[src/rtl/sram_access_sequencer_pkg.sv]
`default_nettype none
// ============================================================================
// Module      : sram_access_sequencer_pkg
// Description : Shared default widths and FSM state encoding for the
//               SRAM access sequencer.
// Revision    : 1.0 - initial release
// ============================================================================
package sram_access_sequencer_pkg;

  localparam int unsigned C_ADDR_W   = 9;
  localparam int unsigned C_DATA_W   = 8;
  localparam int unsigned C_FACTOR_W = 8;
  localparam int unsigned C_BURST_W  = 4;

  typedef enum logic [1:0] {
    ST_IDLE = 2'd0,
    ST_LOW  = 2'd1,
    ST_HIGH = 2'd2,
    ST_NEXT = 2'd3
  } seq_state_e;

endpackage
`default_nettype wire

[src/rtl/sram_access_sequencer_phase_timer.sv]
`default_nettype none
// ============================================================================
// Module      : sram_phase_timer
// Description : Per-beat phase counter with the held effective factor and
//               the decoded phase strobes.
// Revision    : 1.0 - initial release
// ============================================================================
module sram_phase_timer
  import sram_access_sequencer_pkg::*;
#(
  parameter int unsigned FACTOR_W = C_FACTOR_W
) (
  input  logic                clk_in,
  input  logic                reset_in,
  input  logic                load_i,
  input  logic                restart_i,
  input  logic                run_i,
  input  logic [FACTOR_W-1:0] factor_i,
  output logic                at_zero_o,
  output logic                at_one_o,
  output logic                at_half_o,
  output logic                at_last_o,
  output logic                at_end_o
);

  // Three extra bits so that 4*Fe never overflows the counter.
  localparam int unsigned CNT_W = FACTOR_W + 3;

  logic [FACTOR_W-1:0] fe_q, fe_d;
  logic [CNT_W-1:0]    cnt_q, cnt_d;
  logic [CNT_W-1:0]    half_w, end_w;

  assign half_w = {2'b00, fe_q, 1'b0};
  assign end_w  = {1'b0, fe_q, 2'b00};

  always_comb begin
    fe_d  = fe_q;
    cnt_d = cnt_q;
    if (load_i) begin
      fe_d  = (factor_i == '0) ? FACTOR_W'(1) : factor_i;
      cnt_d = '0;
    end else if (restart_i) begin
      cnt_d = '0;
    end else if (run_i) begin
      cnt_d = cnt_q + CNT_W'(1);
    end
  end

  always_ff @(posedge clk_in) begin
    if (reset_in) begin
      fe_q  <= FACTOR_W'(1);
      cnt_q <= '0;
    end else begin
      fe_q  <= fe_d;
      cnt_q <= cnt_d;
    end
  end

  assign at_zero_o = (cnt_q == '0);
  assign at_one_o  = (cnt_q == CNT_W'(1));
  assign at_half_o = (cnt_q == half_w);
  assign at_last_o = (cnt_q == end_w - CNT_W'(1));
  assign at_end_o  = (cnt_q == end_w);

endmodule
`default_nettype wire

[src/rtl/sram_access_sequencer.sv]
`default_nettype none
// ============================================================================
// Module      : sram_access_sequencer
// Description : Burst read/write sequencer generating SRAM clock, enables,
//               address and data with a programmable beat length.
// Revision    : 1.0 - initial release
// ============================================================================
module sram_access_sequencer
  import sram_access_sequencer_pkg::*;
#(
  parameter int unsigned ADDR_W   = C_ADDR_W,
  parameter int unsigned DATA_W   = C_DATA_W,
  parameter int unsigned FACTOR_W = C_FACTOR_W,
  parameter int unsigned BURST_W  = C_BURST_W
) (
  input  logic                clk_in,
  input  logic                reset_in,
  input  logic [FACTOR_W-1:0] clk_factor,
  input  logic                start_in,
  input  logic                rw_in,
  input  logic [BURST_W-1:0]  burst_len_in,
  input  logic                abort_in,
  input  logic [ADDR_W-1:0]   a_in,
  input  logic [DATA_W-1:0]   d_in,
  input  logic [DATA_W-1:0]   q_in,
  output logic                clk_out,
  output logic                cen_out,
  output logic                wen_out,
  output logic [ADDR_W-1:0]   a_out,
  output logic [DATA_W-1:0]   d_out,
  output logic [DATA_W-1:0]   q_out,
  output logic                q_valid,
  output logic                d_take,
  output logic                busy,
  output logic                done
);

  seq_state_e state_q, state_d;

  logic                start_q, rw_in_q, abort_q;
  logic [BURST_W-1:0]  blen_q;
  logic [ADDR_W-1:0]   a_in_q;

  logic                rw_q, rw_d, abt_pend_q, abt_pend_d;
  logic [BURST_W-1:0]  beats_q, beats_d;
  logic [ADDR_W-1:0]   addr_q, addr_d, a_out_q, a_out_d;
  logic [DATA_W-1:0]   d_out_q, d_out_d, q_out_q, q_out_d;
  logic                clk_q, clk_d, cen_q, cen_d, wen_q, wen_d;
  logic                qv_q, qv_d, dt_q, dt_d, busy_q, busy_d, done_q, done_d;

  logic t_load, t_restart, t_run;
  logic t_zero, t_one, t_half, t_last, t_end;

  sram_phase_timer #(.FACTOR_W(FACTOR_W)) u_timer (
    .clk_in    (clk_in),
    .reset_in  (reset_in),
    .load_i    (t_load),
    .restart_i (t_restart),
    .run_i     (t_run),
    .factor_i  (clk_factor),
    .at_zero_o (t_zero),
    .at_one_o  (t_one),
    .at_half_o (t_half),
    .at_last_o (t_last),
    .at_end_o  (t_end)
  );

  always_comb begin
    state_d    = state_q;
    rw_d       = rw_q;
    beats_d    = beats_q;
    addr_d     = addr_q;
    abt_pend_d = abt_pend_q | ((state_q != ST_IDLE) & abort_q);
    clk_d      = clk_q;
    cen_d      = cen_q;
    wen_d      = wen_q;
    a_out_d    = a_out_q;
    d_out_d    = d_out_q;
    q_out_d    = q_out_q;
    busy_d     = busy_q;
    qv_d       = 1'b0;
    dt_d       = 1'b0;
    done_d     = 1'b0;
    t_load     = 1'b0;
    t_restart  = 1'b0;
    t_run      = 1'b0;
    unique case (state_q)
      ST_IDLE: begin
        // A start arriving together with an abort yields a single-beat burst.
        abt_pend_d = 1'b0;
        if (start_q) begin
          state_d    = ST_LOW;
          busy_d     = 1'b1;
          rw_d       = rw_in_q;
          beats_d    = blen_q;
          addr_d     = a_in_q;
          abt_pend_d = abort_q;
          t_load     = 1'b1;
        end
      end
      ST_LOW, ST_HIGH: begin
        t_run = 1'b1;
        if (t_zero) clk_d = 1'b0;
        if (t_one) begin
          cen_d   = 1'b0;
          a_out_d = addr_q;
          if (!rw_q) begin
            wen_d   = 1'b0;
            d_out_d = d_in;
            dt_d    = 1'b1;
          end
        end
        if (t_half) begin
          state_d = ST_HIGH;
          clk_d   = 1'b1;
        end
        if (t_last) begin
          if (rw_q) begin
            q_out_d = q_in;
            qv_d    = 1'b1;
          end
          cen_d   = 1'b1;
          wen_d   = 1'b1;
          state_d = ST_NEXT;
        end
      end
      ST_NEXT: begin
        if (t_end) begin
          if ((beats_q != '0) && !abt_pend_d) begin
            addr_d    = addr_q + ADDR_W'(1);
            beats_d   = beats_q - BURST_W'(1);
            t_restart = 1'b1;
            state_d   = ST_LOW;
          end else begin
            state_d    = ST_IDLE;
            clk_d      = 1'b1;
            cen_d      = 1'b1;
            wen_d      = 1'b1;
            a_out_d    = '1;
            d_out_d    = '1;
            busy_d     = 1'b0;
            done_d     = 1'b1;
            abt_pend_d = 1'b0;
          end
        end
      end
      default: state_d = ST_IDLE;
    endcase
  end

  always_ff @(posedge clk_in) begin
    if (reset_in) begin
      start_q    <= 1'b0;
      rw_in_q    <= 1'b0;
      abort_q    <= 1'b0;
      blen_q     <= '0;
      a_in_q     <= '0;
      state_q    <= ST_IDLE;
      rw_q       <= 1'b0;
      beats_q    <= '0;
      addr_q     <= '0;
      abt_pend_q <= 1'b0;
      clk_q      <= 1'b1;
      cen_q      <= 1'b1;
      wen_q      <= 1'b1;
      a_out_q    <= '1;
      d_out_q    <= '1;
      q_out_q    <= '0;
      qv_q       <= 1'b0;
      dt_q       <= 1'b0;
      busy_q     <= 1'b0;
      done_q     <= 1'b0;
    end else begin
      start_q    <= start_in;
      rw_in_q    <= rw_in;
      abort_q    <= abort_in;
      blen_q     <= burst_len_in;
      a_in_q     <= a_in;
      state_q    <= state_d;
      rw_q       <= rw_d;
      beats_q    <= beats_d;
      addr_q     <= addr_d;
      abt_pend_q <= abt_pend_d;
      clk_q      <= clk_d;
      cen_q      <= cen_d;
      wen_q      <= wen_d;
      a_out_q    <= a_out_d;
      d_out_q    <= d_out_d;
      q_out_q    <= q_out_d;
      qv_q       <= qv_d;
      dt_q       <= dt_d;
      busy_q     <= busy_d;
      done_q     <= done_d;
    end
  end

  assign clk_out = clk_q;
  assign cen_out = cen_q;
  assign wen_out = wen_q;
  assign a_out   = a_out_q;
  assign d_out   = d_out_q;
  assign q_out   = q_out_q;
  assign q_valid = qv_q;
  assign d_take  = dt_q;
  assign busy    = busy_q;
  assign done    = done_q;

endmodule
`default_nettype wire
[config.mk]
export PLATFORM = ihp-sg13g2
export DESIGN_NAME = sram_access_sequencer
export DESIGN_NICKNAME = d
export VERILOG_FILES = /design/src/rtl/sram_access_sequencer_pkg.sv /design/src/rtl/sram_access_sequencer_phase_timer.sv /design/src/rtl/sram_access_sequencer.sv
export SDC_FILE = /design/constraint.sdc
export NUM_CORES = 1
export LEC_CHECK = 0
export BUFFER_PORTS_ARGS = -buffer_cell sg13g2_buf_2
export CAP_MARGIN = 5
export CELL_PAD_IN_SITES_DETAIL_PLACEMENT = 0
export CELL_PAD_IN_SITES_GLOBAL_PLACEMENT = 2
export CORE_ASPECT_RATIO = 1.2
export CORE_MARGIN = 20
export CORE_UTILIZATION = 41
export DETAILED_ROUTE_END_ITERATION = 12
export PLACE_DENSITY_LB_ADDON = 0.1
export SLEW_MARGIN = 25
export SYNTH_ARGS = -nofsm -noshare
export SYNTH_HDL_FRONTEND = slang
export SYNTH_SLANG_ARGS = --single-unit
[constraint.sdc]
create_clock -name clk_in -period 2.9 [get_ports clk_in]
set_input_delay 0.58 -clock clk_in [delete_from_list [all_inputs] [get_ports clk_in]]
set_output_delay 0.58 -clock clk_in [all_outputs]
set_load 0.005 [all_outputs]
==> results of run 1 <==
path summary, 6_finish.rpt:
path                    start         end  slack (ns)  cells after the start
min                   abort_q  abt_pend_q        0.30                      2
min reg2reg           abort_q  abt_pend_q        0.30                      2
max          u_timer.cnt_q[4]    q_out[4]        1.16                      7
max reg2reg  u_timer.cnt_q[4]    q_out[4]        1.16                      7
through the flow:
step / instances / total power, mW / worst slack (ns) / hold WS, ns / area (sq um)
3_3_place_gp: 617 / 2.24 / 1.16 / 0.288 / 9090
3_5_place_dp: 617 / 2.24 / 1.16 / 0.288 / 9090
2_1_floorplan: 551 / 2.08 / 1.54 / 0.269 / 8580
5_1_grt: 646 / 3.58 / 0.985 / 0.311 / 9910
4_1_cts: 646 / 3.48 / 1.14 / 0.297 / 9910
6_report: 646 / 3.44 / 1.16 / 0.295 / 9910
cell type report:
type / count / share of cell area (%)
multi-input combinational: 320 / 33.7
inverter: 21 / 1.15
clock buffer: 17 / 7.56
tie: 84 / 6.15
timing repair buffer: 108 / 9.25
clock inverter: 12 / 0.659
sequential: 84 / 41.5
cell families after synthesis:
family,after synthesis,synth area share (%)
XOR/XNOR,29,5.28
other,1,0.0910
AO/OA/AOI/OAI,85,10.4
buffers and inverters,63,6.46
AND/OR/NAND/NOR,193,23.0
multiplexers,13,3.21
flip-flops,84,51.6
state kept, by name, indices dropped and copies added, names as in the netlist, 2 cells and up:
signal / flops
u_timer.cnt_q: 11
a_in_q: 9
a_out: 9
addr_q: 9
d_out: 8
q_out: 8
u_timer.fe_q: 8
beats_q: 4
blen_q: 4
state_q: 2
routing by layer:
layer | vias up | track usage, %
Metal5 | - | 0
Metal4 | 0 | 0
Metal3 | 16 | 10.7
Metal2 | 1498 | 15.2
Metal1 | 1914 | -
synthesized netlist by cell type, drive strengths merged (8+ instances only):
library cell	n	area (sq um)
dfrbpq	84	4120
nor2b	54	490
buf	42	401
o21ai	36	327
nor2	31	225
nor3	29	285
a21oi	26	236
inv	21	114
nand2	17	127
a22oi	16	174
xor2	15	218
xnor2	14	203
mux2	12	218
nor4	9	131
nand3	8	72.6
or2	8	72.6
power by group:
part / switching, mW / total (mW) / internal [mW]
Combinational: 0.311 / 0.511 / 0.200
Clock: 0.378 / 1.22 / 0.837
Sequential: 0.0513 / 1.71 / 1.66
Total: 0.740 / 3.44 / 2.70
worst register-to-register path, stage by stage, from the launching register on:
cell      delay, ns
dfrbpq_1       0.26
xor2_1         0.13
or3_1          0.23
or3_1          0.15
a22oi_1        0.19
nand4_1        0.24
buf_1          0.23
mux2_1         0.18
==> results.sh, run 1 <==
export IMPL_synthCells=468
export IMPL_postCtsHoldBufs=0
export IMPL_status="finished with violations"
export IMPL_route_metal4_wl_um=115
export IMPL_crit_chain="xor2_1, or3_1, or3_1, a22oi_1, nand4_1, buf_1, mux2_1"
export IMPL_dp_hpwl_um=11500
export IMPL_fp_dieH_um=193
export IMPL_relSlewSlack_pct=87.7
export IMPL_crit_path_max_incr_delay_ns=0.26
export IMPL_dieArea_sq_um=32300
export IMPL_syn_area_sq_um=7970
export IMPL_area_delta_synth_final_pct=24.2
export IMPL_taps=0
export IMPL_start_kind="flip-flop"
export IMPL_tns_ns=0
export IMPL_endpoint_kind="flip-flop"
export IMPL_route_metal3_wl_um=6830
export IMPL_htreeDepth=4
export IMPL_cp_num_buf_inv=1
export IMPL_worstMarginPinSlew_ns=0.309
export IMPL_drc=0
export IMPL_grt_pass1_vias=3606
export IMPL_grt_max_degree=17
export IMPL_critPathMaxFanout=8
export IMPL_rsz0062_at_grt="false"
export IMPL_vias=3428
export IMPL_cp_required_ns=3.07
export IMPL_fmax_mhz=576
export IMPL_nNetsFinal=678
export IMPL_final_util_pct=53.0
export IMPL_vdd_drop_max_v=0.0117
export IMPL_wl_metal2_um=7640
export IMPL_viasPerCell=5.31
export IMPL_start_util_pct=42.7
export IMPL_clkTransAtPathRegs_ns=0.03
export IMPL_numPortBuffers=73
export IMPL_final_antenna_net_count=0
export IMPL_critical_path_top_delay_family="simple AND/OR/NAND/NOR gates"
export IMPL_syn_avg_cell_area_sq_um=17.0
export IMPL_antenna_found_initial=0
export IMPL_crit_path_frequent_cell="or3_1"
export IMPL_place_gp_congestion=0.548
export IMPL_critPathKind="flip-flop to flip-flop"
export IMPL_drt_pass1_iter_count=4
export IMPL_fp_coreArea_sq_um=18700
export IMPL_p_leak_nw=596
export IMPL_pin_count=74
export IMPL_period_share_pct=59.9
export IMPL_synth_yosys_seq_area_share_pct=51.6
export IMPL_grt_pass1_wl_um=23300
export IMPL_routed_wl_um=14600
export IMPL_clock_sinks=84
export IMPL_fin_skew_ns=0.00932
export IMPL_timing_final_hold_violations=0
export IMPL_worstPathArrival_ns=1.91
export IMPL_clock_root_buffer="buf_8"
export IMPL_slowest_stage="dfrbpq_1"
export IMPL_insertion_delay_ns=0.30
export IMPL_fillers=1088
export IMPL_maxCapViolations=0
export IMPL_grt_overflow=0
export IMPL_row_count=39
export IMPL_ys_types=34
export IMPL_die_x_um=167
export IMPL_powerDensity_nw_per_um2=347
export IMPL_maxSlewViolCount=0
export IMPL_final_seq_area_sq_um=4120
export IMPL_synth_warnings=1
export IMPL_final_cell_mix="dfrbpq_1 (84), tiehi (84), buf_2 (73)"
export IMPL_synth_ff_type="dfrbpq_1"
export IMPL_n_antenna_cell=0
export IMPL_top_layer="Metal4"
export IMPL_wl_per_cell_um=22.6
export IMPL_drv_fanout=1
export IMPL_fin_crit_ns=1.74
export IMPL_setup_violations=0
export IMPL_drive_gt1_share_pct=15.0
export IMPL_yosys_register_bits=84
export IMPL_cts_setup_buffers=0
export IMPL_violations="fanout limit"
export IMPL_cts_resized=0
export IMPL_cts_buffer_depth=2
export IMPL_min_path_type="flip-flop to flip-flop"
export IMPL_multi_input_area_sq_um=3340
export IMPL_numCtsBuffers=17
export IMPL_drt_first_iter_violations=128
export IMPL_cts_tree="built"
export IMPL_grtUsageTotal_pct=6.34
Power figures use the tool's default switching activity.
==> inputs of run 2 (changes only) <==
--- a/config.mk
+++ b/config.mk
@@ -5,13 +5,14 @@
 export SDC_FILE = /design/constraint.sdc
 export NUM_CORES = 1
 export LEC_CHECK = 0
+export ABC_AREA = 1
 export BUFFER_PORTS_ARGS = -buffer_cell sg13g2_buf_2
 export CAP_MARGIN = 5
 export CELL_PAD_IN_SITES_DETAIL_PLACEMENT = 0
 export CELL_PAD_IN_SITES_GLOBAL_PLACEMENT = 2
 export CORE_ASPECT_RATIO = 1.2
 export CORE_MARGIN = 20
-export CORE_UTILIZATION = 41
+export CORE_UTILIZATION = 37
 export DETAILED_ROUTE_END_ITERATION = 12
 export PLACE_DENSITY_LB_ADDON = 0.1
 export SLEW_MARGIN = 25
==> constraint.sdc (replaced) <==
create_clock -name clk_in -period 1.8 [get_ports clk_in]
set_input_delay 0.36 -clock clk_in [delete_from_list [all_inputs] [get_ports clk_in]]
set_output_delay 0.36 -clock clk_in [all_outputs]
set_load 0.005 [all_outputs]
==> results.sh, run 2 <==
export IMPL_critical_path_top_delay_family="simple AND/OR/NAND/NOR gates"
export IMPL_period_share_pct=86.5
export IMPL_tns_ns=0
export IMPL_dp_hpwl_um=12200
export IMPL_cp_required_ns=1.98
export IMPL_clkTransAtPathRegs_ns=0.03
export IMPL_critPathKind="flip-flop to flip-flop"
export IMPL_route_metal3_wl_um=7290
export IMPL_largest_register_ffs=11
export IMPL_crit_chain="inv_1, nor2_1, nor2_1, nand2_1, nor2_1, nand3_1, buf_1, a21oi_2, nand2_2, inv_2, buf_1, o21ai_1, nand2_1"
export IMPL_powerDensity_nw_per_um2=610
export IMPL_violations="fanout limit"
export IMPL_endpoint_kind="flip-flop"
export IMPL_worstMarginPinSlew_ns=0.234
export IMPL_synth_area_leaders="dfrbpq_1 (52%), nand2_1 (6.9%), nor2_1 (6.6%), a21oi_1 (5.0%), o21ai_1 (4.2%)"
export IMPL_fin_skew_ns=0.00976
export IMPL_start_kind="flip-flop"
export IMPL_row_count=41
export IMPL_crit_path_frequent_cell="nor2_1"
export IMPL_clock_root_buffer="buf_8"
export IMPL_vias=3622
export IMPL_start_util_pct=38.2
export IMPL_crit_path_max_incr_delay_ns=0.22
export IMPL_fmax_mhz=642
export IMPL_final_util_pct=48.3
export IMPL_antenna_found_initial=0
export IMPL_r2r_cells=13
export IMPL_maxSlewViolCount=0
export IMPL_relSlewSlack_pct=90.7
export IMPL_slowest_stage="dfrbpq_1"
export IMPL_grt_pass1_wl_um=24400
export IMPL_numPortBuffers=73
export IMPL_cp_num_buf_inv=4
export IMPL_ys_types=31
export IMPL_drt_pass1_iter_count=4
export IMPL_cts_tree="built"
export IMPL_whs_path_depth=2
export IMPL_viasPerCell=5.08
export IMPL_syn_area_sq_um=7840
export IMPL_nNetsFinal=745
export IMPL_grt_overflow=0
export IMPL_final_antenna_net_count=0
export IMPL_taps=0
export IMPL_synth_top_cells_by_count="dfrbpq_1 (84), nand2_1 (75), nor2_1 (71)"
export IMPL_insertion_delay_ns=0.30
export IMPL_setup_violations=0
export IMPL_dieArea_sq_um=34500
export IMPL_min_path_type="primary input to flip-flop"
export IMPL_drive_gt1_share_pct=15.3
export IMPL_yosysTopAreaCellShare_pct=52.5
export IMPL_grtUsageTotal_pct=6.25
export IMPL_timing_final_hold_violations=0
export IMPL_yosys_register_bits=84
export IMPL_synth_ff_type="dfrbpq_1"
export IMPL_fp_coreArea_sq_um=20500
export IMPL_routed_wl_um=15100
export IMPL_die_x_um=173
export IMPL_synth_most_common_cell="dfrbpq_1"
export IMPL_place_gp_congestion=0.567
export IMPL_n_antenna_cell=0
export IMPL_area_delta_synth_final_pct=26.6
export IMPL_fp_dieH_um=199
export IMPL_drv_fanout=1
export IMPL_yosysTopAreaCell="dfrbpq_1"
export IMPL_synth_warnings=1
export IMPL_wl_per_cell_um=21.1
export IMPL_rsz0062_at_grt="false"
export IMPL_whs_ns=0.210
export IMPL_route_metal4_wl_um=110
export IMPL_drt_first_iter_violations=159
export IMPL_status="finished with violations"
export IMPL_drc=0
export IMPL_p_leak_nw=706
export IMPL_maxCapViolations=0
export IMPL_fin_crit_ns=1.56
export IMPL_clock_sinks=84
export IMPL_grt_pass1_vias=3865
export IMPL_grt_max_degree=17
export IMPL_htreeDepth=4
export IMPL_synth_yosys_seq_area_share_pct=52.5
export IMPL_syn_avg_cell_area_sq_um=15.1
export IMPL_worstPathArrival_ns=1.74
export IMPL_final_cell_mix="dfrbpq_1 (84), tiehi (84), nand2_1 (74)"
export IMPL_vdd_drop_max_v=0.00709
export IMPL_synthCells=521
export IMPL_cp_num_cells=13
export IMPL_largest_register="u_timer.cnt_q"
export IMPL_pin_count=74
export IMPL_cts_buffer_depth=2
export IMPL_wl_metal2_um=7670
export IMPL_critPathMaxFanout=8
export IMPL_numCtsBuffers=17
run 2: final timing paths:
kind	start	end	slack, ns
setup reg to reg	u_timer.fe_q[0]	a_out[5]	0.24
setup / recovery	u_timer.fe_q[0]	a_out[5]	0.24
hold / removal	a_in[0]	a_in_q[0]	0.21
hold reg to reg	rw_q	d_take	0.27
run 2: worst reg2reg max path, stage delays in order, from the launching register on:
cell      delay (ns)
dfrbpq_1        0.22
inv_1           0.10
nor2_1          0.06
nor2_1          0.07
nand2_1         0.06
nor2_1          0.06
nand3_1         0.14
buf_1           0.12
a21oi_2         0.12
nand2_2         0.16
inv_2           0.05
buf_1           0.15
o21ai_1         0.08
nand2_1         0.04
run 2: report_power, final:
| part | switching (mW) | internal (mW) |
|---|---|---|
| clock network | 0.620 | 1.35 |
| registers | 0.146 | 2.89 |
| logic | 0.622 | 0.424 |
run 2: cells by family after synthesis:
| family | after synthesis | synth area share (%) |
|---|---|---|
| simple gates | 258 | 27.2 |
| compound gates | 84 | 9.95 |
| flops | 84 | 52.5 |
| buf+inv | 74 | 6.57 |
| xor+xnor | 20 | 3.70 |
| other cells | 1 | 0.0925 |
run 2: layout make-up:
type                       count  area (sq um)
multi-input combinational    362          3210
timing repair buffer         104           894
clock inverter                12          65.3
inverter                      50           283
sequential                    84          4120
fill                        1258         10600
tie                           84           610
clock buffer                  17           749
run 2: through the flow:
stage	setup slack [ns]	cell area, sq um	cells	power (mW)
after detailed placement	0.140	9070	680	4.09
after global placement	0.161	9070	680	4.07
after CTS	0.140	9890	709	6.10
final	0.243	9930	713	6.05
after global routing	0.0276	9930	713	6.36
after floorplan	0.538	8450	604	3.74
run 2: timing repair:
action	4_1_cts	5_1_grt
gates resized for setup	0	1
hold buffers	0	0
endpoints found under the setup margin	0	18
setup buffers	0	4
run 2: metal layers:
| layer | track usage [%] | part of all wire, % | vias to the layer above |
|---|---|---|---|
| Metal5 | 0 | 0 | - |
| Metal4 | 0 | 0.73 | 0 |
| Metal3 | 10.7 | 48 | 21 |
| Metal2 | 14.7 | 51 | 1553 |
| Metal1 | - | - | 2048 |
==> inputs of run 3 (changes only) <==
--- a/config.mk
+++ b/config.mk
@@ -6,14 +6,15 @@
 export NUM_CORES = 1
 export LEC_CHECK = 0
 export ABC_AREA = 1
-export BUFFER_PORTS_ARGS = -buffer_cell sg13g2_buf_2
 export CAP_MARGIN = 5
 export CELL_PAD_IN_SITES_DETAIL_PLACEMENT = 0
 export CELL_PAD_IN_SITES_GLOBAL_PLACEMENT = 2
 export CORE_ASPECT_RATIO = 1.2
 export CORE_MARGIN = 20
-export CORE_UTILIZATION = 37
+export CORE_UTILIZATION = 40
 export DETAILED_ROUTE_END_ITERATION = 12
+export DONT_BUFFER_PORTS = 1
+export HOLD_SLACK_MARGIN = 0.02
 export PLACE_DENSITY_LB_ADDON = 0.1
 export SLEW_MARGIN = 25
 export SYNTH_ARGS = -nofsm -noshare
==> results.sh, run 3 (same netlist as run 2, synthesis figures left out) <==
export IMPL_status="finished with violations"
export IMPL_violations="fanout limit"
export IMPL_drv_fanout=1
export IMPL_numPortBuffers=0
export IMPL_vias=3351
export IMPL_postCtsHoldBufs=0
export IMPL_power_frac_comb_pct=15.0
export IMPL_cts_buffer_depth=2
export IMPL_min_path_type="primary input to flip-flop"
export IMPL_r2r_end="a_out[1]"
export IMPL_fin_skew_ns=0.00410
export IMPL_cp_required_ns=1.98
export IMPL_critPathKind="flip-flop to flip-flop"
export IMPL_drc=0
export IMPL_maxSlewViolCount=0
export IMPL_largest_register="u_timer.cnt_q"
export IMPL_fp_dieH_um=193
export IMPL_final_util_pct=49.1
export IMPL_drive_gt1_share_pct=5.85
export IMPL_grt_pass1_vias=3587
export IMPL_final_antenna_net_count=0
export IMPL_dieArea_sq_um=32500
export IMPL_die_x_um=168
export IMPL_endpoint_kind="flip-flop"
export IMPL_multi_input_area_sq_um=3210
export IMPL_timing_final_hold_violations=0
export IMPL_place_gp_congestion=0.537
export IMPL_slowest_stage="dfrbpq_1"
export IMPL_fp_coreArea_sq_um=18800
export IMPL_p_int_mw=4.58
export IMPL_worstMarginPinSlew_ns=0.253
export IMPL_taps=0
export IMPL_sw_frac_of_total_pct=22.6
export IMPL_period_share_pct=88.2
export IMPL_antenna_found_initial=0
export IMPL_clkTransAtPathRegs_ns=0.03
export IMPL_wl_per_cell_um=23.2
export IMPL_crit_path_max_incr_delay_ns=0.26
export IMPL_crit_chain="xnor2_1, nand2_1, nor2b_1, nand3_1, a21oi_2, nand2_1, inv_2, buf_1, o21ai_1, nand2_1"
export IMPL_start_util_pct=41.8
export IMPL_final_cell_mix="dfrbpq_1 (84), tiehi (84), nand2_1 (75)"
export IMPL_viasPerCell=5.29
export IMPL_n_antenna_cell=0
export IMPL_p_seq_share_pct=51.8
export IMPL_whs_path_depth=1
export IMPL_worstPathArrival_ns=1.76
export IMPL_grtUsageTotal_pct=6.49
export IMPL_pin_count=74
export IMPL_grt_max_degree=46
export IMPL_cts_resized=0
export IMPL_grt_pass1_wl_um=23100
export IMPL_clock_power_share_pct=33.1
export IMPL_fmax_mhz=630
export IMPL_routed_wl_um=14700
export IMPL_drt_first_iter_violations=137
export IMPL_total_power_mw=5.91
export IMPL_fin_crit_ns=1.59
export IMPL_largest_register_ffs=11
export IMPL_dp_hpwl_um=11600
export IMPL_powerDensity_nw_per_um2=642
export IMPL_relSlewSlack_pct=89.9
export IMPL_netSwitchingPower_mw=1.34
export IMPL_min_delay_start="reset_in"
export IMPL_vdd_drop_max_v=0.00993
export IMPL_p_leak_nw=632
export IMPL_start_kind="flip-flop"
export IMPL_hold_end="a_in_q[2]"
export IMPL_timing_rr_start="u_timer.fe_q[1]"
export IMPL_nNetsFinal=665
export IMPL_r2r_cells=10
export IMPL_clock_sinks=84
export IMPL_htreeDepth=4
export IMPL_cts_tree="built"
export IMPL_clock_root_buffer="buf_8"
export IMPL_fillers=1149
export IMPL_area_delta_synth_final_pct=17.5
export IMPL_maxCapViolations=0
export IMPL_crit_path_frequent_cell="nand2_1"
export IMPL_regToRegSetupSlack_ns=0.21
export IMPL_tns_ns=0
export IMPL_numCtsBuffers=17
export IMPL_final_seq_area_sq_um=4120
export IMPL_drt_pass1_iter_count=4
export IMPL_row_count=39
export IMPL_grt_overflow=0
export IMPL_rsz0062_at_grt="false"
export IMPL_critPathMaxFanout=8
export IMPL_insertion_delay_ns=0.30
export IMPL_setup_violations=0
==> run 3: cell types whose count changed in the layout (fill, tap and decap cells not counted) <==
cell | before | now
buf_2 | 73 | 2
buf_1 | 30 | 21
nand2_1 | 74 | 75
nand2_2 | 4 | 3
==> run 3: layout make-up <==
class	count	share of cell area (%)
sequential	84	44.7
tie	84	6.62
timing repair buffer	24	2.01
multi-input combinational	362	34.8
clock buffer	17	8.13
inverter	50	3.07
clock inverter	12	0.709
==> run 3: power by group through the flow <==
| stage | clock network, mW | logic [mW] | registers [mW] |
|---|---|---|---|
| after global routing | 2.08 | 1.02 | 3.10 |
| after detailed placement | 0 | 0.861 | 3.10 |
| final | 1.96 | 0.890 | 3.06 |
| after CTS | 2.02 | 0.867 | 3.08 |
| after floorplan | 0 | 0.726 | 3.01 |
| after global placement | 0 | 0.852 | 3.09 |
==> run 3: per-layer routing <==
layer / share of wire, % / global-route usage, % / wire [um]
Metal4: 1.0 / 0 / 147
Metal2: 50 / 15.2 / 7280
Metal5: 0 / 0 / 0
Metal3: 49 / 11.2 / 7260
==> run 3: worst max-delay path by stage <==
stage | startpoint | endpoint | slack, ns | depth (start not counted)
after global placement | u_timer.fe_q[3] | d_out[5] | 0.21 | 9
after detailed placement | u_timer.cnt_q[9] | d_out[7] | 0.14 | 9
after floorplan | u_timer.cnt_q[9] | addr_q[2] | 0.54 | 11
after global routing | u_timer.cnt_q[9] | a_out[8] | 0.02 | 9
after CTS | u_timer.cnt_q[9] | d_out[7] | 0.13 | 9
final | u_timer.fe_q[1] | a_out[1] | 0.21 | 10
==> run 3: through the flow <==
step / instance area (sq um) / hold slack (ns) / instances / setup WS, ns
5_1_grt: 9210 / 0.0946 / 633 / 0.0151
4_1_cts: 9180 / 0.110 / 630 / 0.126
6_report: 9210 / 0.118 / 633 / 0.213
3_3_place_gp: 8370 / 0.270 / 601 / 0.212
2_1_floorplan: 8450 / 0.238 / 604 / 0.538
3_5_place_dp: 8370 / 0.267 / 601 / 0.144
==> run 3: worst max-delay path, delay by kind of cell (launching register included) <==
family	cells	cell delay, ns
buf+inv	2	0.20
xor+xnor	1	0.14
simple gates	5	0.61
flops	1	0.26
compound gates	2	0.27
==> run 3: repair_timing <==
| action | in CTS | in global routing |
|---|---|---|
| setup buffers | 0 | 3 |
| setup endpoints to repair | 0 | 8 |
| hold endpoints to repair | 0 | 0 |
